<file path="config.mk">
export PLATFORM = asap7
export DESIGN_NAME = serial_adder_ctrl
export DESIGN_NICKNAME = d
export VERILOG_FILES = /design/src/rtl/serial_adder_ctrl_pkg.sv /design/src/rtl/serial_adder_ctrl_fa.sv /design/src/rtl/serial_adder_ctrl.sv
export SDC_FILE = /design/constraint.sdc
export NUM_CORES = 1
export LEC_CHECK = 0
export BUFFER_PORTS_ARGS = -buffer_cell BUFx3_ASAP7_75t_R
export CORE_ASPECT_RATIO = 1.5
export CORE_MARGIN = 1
export CORE_UTILIZATION = 45
export CORNER = TC
export DETAILED_ROUTE_END_ITERATION = 10
export PLACE_DENSITY_LB_ADDON = 0.15
export SLEW_MARGIN = 20
export SYNTH_ARGS = -nofsm -noshare
export SYNTH_HDL_FRONTEND = slang
export SYNTH_SLANG_ARGS = --single-unit
</file>
<file path="constraint.sdc">
# times in ps, capacitances in fF
create_clock -name clk -period 191 [get_ports clk]
set_input_delay 28.65 -clock clk [delete_from_list [all_inputs] [get_ports clk]]
set_output_delay 28.65 -clock clk [all_outputs]
set_load 1 [all_outputs]
</file>
<file path="src/rtl/serial_adder_ctrl_pkg.sv">
// Shared types and helpers for the bit-serial adder controller.
package serial_adder_ctrl_pkg;

  typedef enum logic [1:0] {
    ST_IDLE = 2'd0,
    ST_RUN  = 2'd1,
    ST_DONE = 2'd2,
    ST_BAD  = 2'd3
  } state_t;

  // Bit counter width: enough to count 0..WIDTH-1, never narrower than one bit.
  function automatic int cnt_width(input int w);
    return (w <= 1) ? 1 : $clog2(w);
  endfunction

endpackage

</file>
<file path="src/rtl/serial_adder_ctrl_fa.sv">
// One-bit full adder assembled from two half adders and an OR for the carry.
module half_adder (
  input  logic a,
  input  logic b,
  output logic s,
  output logic c
);
  assign s = a ^ b;
  assign c = a & b;
endmodule

module full_adder_cell (
  input  logic a,
  input  logic b,
  input  logic ci,
  output logic s,
  output logic co
);
  logic s0;
  logic c0;
  logic c1;

  half_adder u_ha0 (.a(a),  .b(b),  .s(s0), .c(c0));
  half_adder u_ha1 (.a(s0), .b(ci), .s(s),  .c(c1));

  // The two half-adder carries can never both be high, so OR equals majority.
  assign co = c0 | c1;
endmodule

</file>
<file path="src/rtl/serial_adder_ctrl.sv">
// Bit-serial WIDTH-bit adder: one full-adder cell walked LSB first over WIDTH cycles,
// with a start/busy/done handshake and a result register held between operations.
module serial_adder_ctrl
  import serial_adder_ctrl_pkg::*;
#(
  parameter int WIDTH = 8
) (
  input  logic             clk,
  input  logic             rst,
  input  logic             start,
  input  logic [WIDTH-1:0] a,
  input  logic [WIDTH-1:0] b,
  input  logic             cin,
  output logic             busy,
  output logic             done,
  output logic [WIDTH-1:0] sum,
  output logic             cout
);

  localparam int CW = cnt_width(WIDTH);
  localparam int RW = (WIDTH > 1) ? WIDTH - 1 : 1;
  localparam logic [CW-1:0] LAST = CW'(WIDTH - 1);

  state_t          state;
  logic [WIDTH-1:0] a_sh;
  logic [WIDTH-1:0] b_sh;
  logic [RW-1:0]    r_sh;
  logic [RW-1:0]    r_sh_next;
  logic [WIDTH-1:0] r_next;
  logic [CW-1:0]    cnt;
  logic             c;
  logic             s_bit;
  logic             c_next;

  full_adder_cell u_fa (
    .a  (a_sh[0]),
    .b  (b_sh[0]),
    .ci (c),
    .s  (s_bit),
    .co (c_next)
  );

  // r_sh only needs the WIDTH-1 bits already produced; the current bit
  // completes the word in r_next, which is what lands in sum on the last step.
  assign r_next[WIDTH-1] = s_bit;
  generate
    for (genvar gi = 0; gi < WIDTH - 1; gi++) begin : g_rnext
      assign r_next[gi] = r_sh[gi];
    end
    if (WIDTH > 1) begin : g_rsh_wide
      assign r_sh_next = r_next[WIDTH-1:1];
    end else begin : g_rsh_one
      assign r_sh_next = '0;
    end
  endgenerate

  always_ff @(posedge clk or posedge rst) begin
    if (rst) begin
      state <= ST_IDLE;
      busy  <= 1'b0;
      done  <= 1'b0;
      sum   <= '0;
      cout  <= 1'b0;
      a_sh  <= '0;
      b_sh  <= '0;
      r_sh  <= '0;
      c     <= 1'b0;
      cnt   <= '0;
    end else begin
      done <= 1'b0;
      case (state)
        ST_IDLE, ST_DONE: begin
          if (start) begin
            a_sh  <= a;
            b_sh  <= b;
            c     <= cin;
            r_sh  <= '0;
            cnt   <= '0;
            busy  <= 1'b1;
            state <= ST_RUN;
          end else begin
            state <= ST_IDLE;
          end
        end
        ST_RUN: begin
          a_sh <= a_sh >> 1;
          b_sh <= b_sh >> 1;
          c    <= c_next;
          r_sh <= r_sh_next;
          cnt  <= cnt + 1'b1;
          if (cnt == LAST) begin
            sum   <= r_next;
            cout  <= c_next;
            busy  <= 1'b0;
            done  <= 1'b1;
            state <= ST_DONE;
          end
        end
        default: begin
          busy  <= 1'b0;
          state <= ST_IDLE;
        end
      endcase
    end
  end

endmodule

</file>
==> results of run 1 <==
## state kept, by name, indices dropped and copies added, names as in the netlist
signal,cells
a_sh,8
b_sh,8
sum,8
r_sh,7
cnt,3
state,2
busy,1
c,1
cout,1
done,1
## area by class of cell
type / instances / area [um^2]
fillers: 344 / 22.8
flip-flops and latches: 40 / 15.2
multi-input cells: 77 / 9.36
repair buffers: 71 / 6.25
well taps: 70 / 2.04
tie cells: 40 / 1.75
inverters: 37 / 1.63
clock buffers: 6 / 0.569
clock inverters: 2 / 0.160
## through the flow
step	worst slack, ps	power [uW]	hold WS, ps	TNS (ps)	utilization (%)
5_1_grt	-21.5	1290	-0.280	-612	61.9
2_1_floorplan	-21.3	916	41.0	-202	-
4_1_cts	-14.5	1190	0.803	-384	59.4
3_5_place_dp	-10.7	1050	56.6	-245	57.5
3_3_place_gp	-8.89	1040	56.4	-198	57.5
6_report	-16.0	1240	2.75	-380	61.9
## how the worst max path moves through the flow
stage,start,cells after the start,slack (ps),end
finish,state[0],4,-16,c
global route,state[0],4,-21,a_sh[2]
CTS,state[0],4,-14,c
detailed placement,state[0],4,-11,b_sh[0]
global placement,state[0],4,-9,c
floorplan,cnt[0],4,-21,cout
## power breakdown
part           internal, uW  total (uW)  switching, uW
combinational           334         641            306
clock                  53.3         138           84.4
sequential              397         457           60.7
## worst min-delay path: cells and delay by family
family | cells | cell delay, ps
buffers and inverters | 1 | 14
and+or+nand+nor | 1 | 15
AOI/OAI and AO/OA | 1 | 21
## cell usage in the layout (no fill, tap or decap)
cell type / netlist / final
NAND2x1: 1 / 1
OA31x2: 2 / 2
AND4x1: 9 / 9
NOR3x1: 1 / 1
AO221x1: 15 / 15
AND3x1: 16 / 16
BUFx2: 6 / 14
INVx4: 0 / 1
BUFx6f: 4 / 3
OR2x2: 1 / 1
DFFASRHQNx1: 40 / 40
OA211x2: 1 / 1
AND2x4: 0 / 1
AO32x1: 3 / 3
INVx3: 0 / 1
FAx1: 1 / 1
INVx1: 36 / 36
AO21x1: 3 / 3
AOI21x1: 10 / 10
AND2x2: 2 / 1
OAI22x1: 7 / 7
INVx2: 1 / 1
BUFx3: 3 / 59
TIEHIx1: 1 / 40
NOR2x1: 1 / 1
OR3x1: 2 / 2
AO31x2: 2 / 2
BUFx10: 0 / 1
## cell families (layout without fill, tap and decap cells)
kind of cell               after synthesis  in the layout  synth area share, %
buffers and inverters                   50            116                 10.6
adders and majority gates                1              1                0.744
AOI/OAI and AO/OA                       43             43                 21.9
and+or+nand+nor                         33             33                 11.3
DFF                                     40             40                 55.3
other                                    1             40                0.159
## routing by layer
layer / global-route usage [%] / up-vias / part of all wire [%]
M1: - / 746 / -
M2: 13.3 / 1057 / 34
M3: 13.3 / 93 / 53
M4: 2.89 / 15 / 8.9
M5: 2.48 / 0 / 3.4
M6: 0 / 0 / 0
M7: 0 / - / 0
## what timing repair did
action | CTS | global route
setup buffers | 3 | 11
endpoints found under the setup margin | 38 | 47
pin swaps | 3 | 1
gates resized for setup | 0 | 0
hold buffers | 2 | 7
hold endpoints to repair | 2 | 7
==> results.yml, run 1 <==
synth:
  yosysWarnings: 1
  netlist_area_um2: 27.4
  ys.flop_type: "DFFASRHQNx1"
  avgSynthCellArea_um2: 0.163
  synthTopCellsByArea: "DFFASRHQNx1 55%, AO221x1 8.0%, INVx1 5.7%"
  ys_ff_latch: 40
  synth.most_common_cell: "DFFASRHQNx1"
  syn-instance-count: 168
  async_flop_share_pct: 100
  yosysUniqueCellTypes: 24
  synth_top_cell_area_share_pct: 55.3
  synth-seq-area-share_pct: 55.3
  synth_top_area_cell: "DFFASRHQNx1"
  yosys-top-cells-count: "40 x DFFASRHQNx1, 36 x INVx1, 16 x AND3x1, 15 x AO221x1, 10 x AOI21x1"
grt:
  grt_max_degree: 41
  grt_pass1_vias: 1831
  grt_use_total_pct: 6.49
  grt_pass1_wl_um: 811
  overflow: 0
timing:
  hold_viol: 0
  tightestPinTransition_ps: 118
  fin_skew_ps: 5.10
  fmax_ghz: 4.83
  max_slew_margin_pct: 63.2
  fin_crit_ps: 207
  worst_slack_ps: -16.0
  fin_crit_sh_pct: 108
  setup_viol: 37
  rsz0062_at_grt: "yes"
  drv_slew: 0
drt:
  m3_length_um: 250
  antenna_left: 0
  wl_m2_um: 163
  drc_errors: 0
  dr_wl_m4_um: 42
  drt_wl_total_um: 474
  post_drt_via_cell_ratio: 5.57
  detail_route.wl_per_cell_um: 1.38
  drt_iter0_drc: 50
  firstDrtPassIters: 4
  vias: 1911
power:
  p_per_area_mw_per_mm2: 33500
  leakage_uw: 0.0233
  vdd_ir_drop_max_uv: 6670
final_layout:
  instances_no_fill: 343
  syn_to_final_growth_pct: 34.7
  final_net_count: 293
  diodes: 0
  design_area_um2: 36.9
  drive_gt1_share_pct: 32.2
floorplanning:
  initial_core_util_pct: 45.9
  num_rows: 35
  core_um2: 59.7
  die_h_um: 11.6
  ioPinCount: 31
  dieArea_um2: 96.8
  die_width_um: 8.37
flow_run:
  drv_cap: 0
place:
  dpl_cell_area_um2: 34.3
  hpwl_um: 335
  dp_cells: 312
  routabilityCongestion: 0.508
  portBuffers: 30
setup_path:
  critPathTopFamily: "flip-flops"
  rrSetupSlack_ps: -16
  critPathBufInv: 1
  crit_slowest_cell: "DFFASRHQNx1"
  crit_path_end_kind: "flop"
  path_class: "reg2reg"
  path_max_fanout: 17
  r2r_cells: 4
  cp.arrival_ps: 245
  cp-start-kind: "flop"
  cp_slowest_stage_delay_ps: 79
  rr_startpoint: "state[0]"
  r2r-end: "c"
  cp_cell_sequence: "AND2x2 > AOI21x1 > BUFx6f > AO221x1"
  required_ps: 229
hold_path:
  hold_depth: 3
  hold_start: "b[4]"
  hold_path_class: "in2reg"
  hold_end: "b_sh[4]"
cts:
  cts.path.max_buffers: 2
  htree_levels: 2
  insertion_delay_ps: 55
  cts_root_buffer: "BUFx2"
  cts_tree: "done"
  cts.sinks: 40
  numCtsBuffers: 5
  cts.clk_slew.worst_paths_ps: 38
status:
  violations: "setup timing"
  outcome: "complete, but fails checks"
Power figures use the tool's default switching activity.
==> run 2: changes to the inputs <==
CORE_MARGIN = unset   (was 1)
clock period = 260 ps   (was 191 ps; I/O delays follow)
==> run 2 against run 1 <==
Net effect:
- the flow now finishes without violations
- sequential share of layout area increased by 3.2 points
- clock power is 16% lower
- first-iteration DRC count is 8.0% higher
- largest cell class unchanged
- highest routed layer unchanged
==> results.yml, run 2 (synthesis results as in run 1) <==
flow_run:
  drv_cap: 0
cts:
  insertion_delay_ps: 54
  cts.clk_slew.worst_paths_ps: 38
  numCtsBuffers: 5
  cts.sinks: 40
  cts.path.max_buffers: 2
  cts_setup_buffers: 0
  htree_levels: 2
  cts_root_buffer: "BUFx2"
  cts_tree: "done"
setup_path:
  cp-start-kind: "flop"
  rrSetupSlack_ps: 28
  critPathBufInv: 0
  cp_cell_sequence: "OR3x1 > OR3x1 > AOI21x1"
  rr_startpoint: "cnt[2]"
  r2r_cells: 3
  path_max_fanout: 11
  path_class: "reg2reg"
  cp.arrival_ps: 267
  r2r-end: "sum[0]"
  crit_top_cell: "OR3x1"
  required_ps: 295
  cp_slowest_stage_delay_ps: 80
  crit_slowest_cell: "DFFASRHQNx1"
  crit_path_end_kind: "flop"
  critPathTopFamily: "simple AND/OR/NAND/NOR gates"
drt:
  post_drt_via_cell_ratio: 5.70
  antenna_left: 0
  drc_errors: 0
  detail_route.wl_per_cell_um: 1.41
  firstDrtPassIters: 4
  drt_iter0_drc: 54
  drt_wl_total_um: 440
  vias: 1774
timing:
  fmax_ghz: 4.31
  max_slew_margin_pct: 68.2
  fin_crit_ps: 232
  rsz0062_at_grt: "no"
  drv_slew: 0
  tightestPinTransition_ps: 102
  hold_viol: 0
  setup_tns_ps: 0
  setup_viol: 0
  fin_skew_ps: 4.78
  fin_crit_sh_pct: 89.3
final_layout:
  instances_no_fill: 311
  final_net_count: 261
  utilization_pct: 57.4
  reg.largest.list: "a_sh: 8 flops, b_sh: 8 flops, sum: 8 flops"
  drive_gt1_share_pct: 23.2
  syn_to_final_growth_pct: 24.9
  diodes: 0
  n_fill_cell: 337
  layout_common_cells: "40 x DFFASRHQNx1, 40 x TIEHIx1, 36 x INVx1"
hold_path:
  hold_path_class: "in2async"
grt:
  grt_use_m4_pct: 2.85
  overflow: 0
  grt_max_degree: 41
  grt_busiest_layer: "M3"
  grt_use_total_pct: 6.03
  grt_use_m2_pct: 11.5
  grt_pass1_wl_um: 755
  grt_pass1_vias: 1739
  grt_util_m3_pct: 13.1
power:
  p_sw_uw: 313
  vdd_ir_drop_max_uv: 5320
  total_power_uw: 836
  p_sw_share_pct: 37.5
  seqPwrFrac_pct: 41.1
  leakage_uw: 0.0196
  p_int_uw: 523
  clockPowerShare_pct: 13.9
  p_comb_share_pct: 45.1
  p_per_area_mw_per_mm2: 24400
place:
  portBuffers: 30
  routabilityCongestion: 0.494
  hpwl_um: 322
  dp_cells: 301
floorplanning:
  core_um2: 59.7
  die_width_um: 8.37
  initial_core_util_pct: 45.9
  num_rows: 35
  die_h_um: 11.6
  ioPinCount: 31
  dieArea_um2: 96.8
status:
  outcome: "complete, no violations"
[run 2: cell types whose count changed in the layout (fill, tap and decap cells not counted), sizes merged]
cell	previous run	this run
BUF	77	46
INV	39	38
[run 2: layout make-up]
class                   count  area (um^2)  area share (%)
inverters                  37         1.63            4.77
clock buffers               7        0.773            2.26
repair buffers             39         3.50            10.2
flip-flops and latches     40         15.2            44.3
clock inverters             1        0.102           0.298
well taps                  70         2.04            5.96
tie cells                  40         1.75            5.11
multi-input cells          77         9.30            27.1
[run 2: worst reg2reg max path: stages, from the launching register on]
cell         delay [ps]
DFFASRHQNx1          80
OR3x1                42
OR3x1                67
AOI21x1              25
[run 2: how the worst max path moves through the flow]
stage | from | to | slack, ps | depth (start not counted)
2_1_floorplan | cnt[0] | cout | 46 | 4
3_3_place_gp | cnt[2] | sum[4] | 34 | 3
3_5_place_dp | cnt[2] | sum[0] | 31 | 3
4_1_cts | cnt[2] | sum[0] | 27 | 3
5_1_grt | cnt[2] | sum[4] | 21 | 3
6_report | cnt[2] | sum[0] | 28 | 3
[run 2: routing by layer]
layer  wire length (um)  share of wire, %  vias up
M7                    0                 0        -
M6                    0                 0        0
M5                   14               3.2        0
M4                   48                11       15
M3                  241                55      107
M2                  136                31      970
M1                    -                 -      682
[run 2: stage by stage]
stage | setup WS, ps | instance area, um^2 | hold WS (ps)
2_1_floorplan | 46.0 | 29.1 | 51.4
3_3_place_gp | 33.6 | 33.2 | 58.2
3_5_place_dp | 31.2 | 33.2 | 58.5
4_1_cts | 27.2 | 34.1 | 0.312
5_1_grt | 20.6 | 34.3 | 2.51
6_report | 27.8 | 34.3 | 0.339
[run 2: power groups by stage]
stage	Sequential, uW	Combinational (uW)	Clock, uW
after CTS	345	379	118
after global placement	351	375	0
final	343	377	116
after floorplan	346	316	0
after detailed placement	352	377	0
after global routing	350	399	122
[run 2: repair_timing]
action	CTS	global route
hold buffers	0	2
endpoints found under the hold margin	0	2
resized for setup	0	0
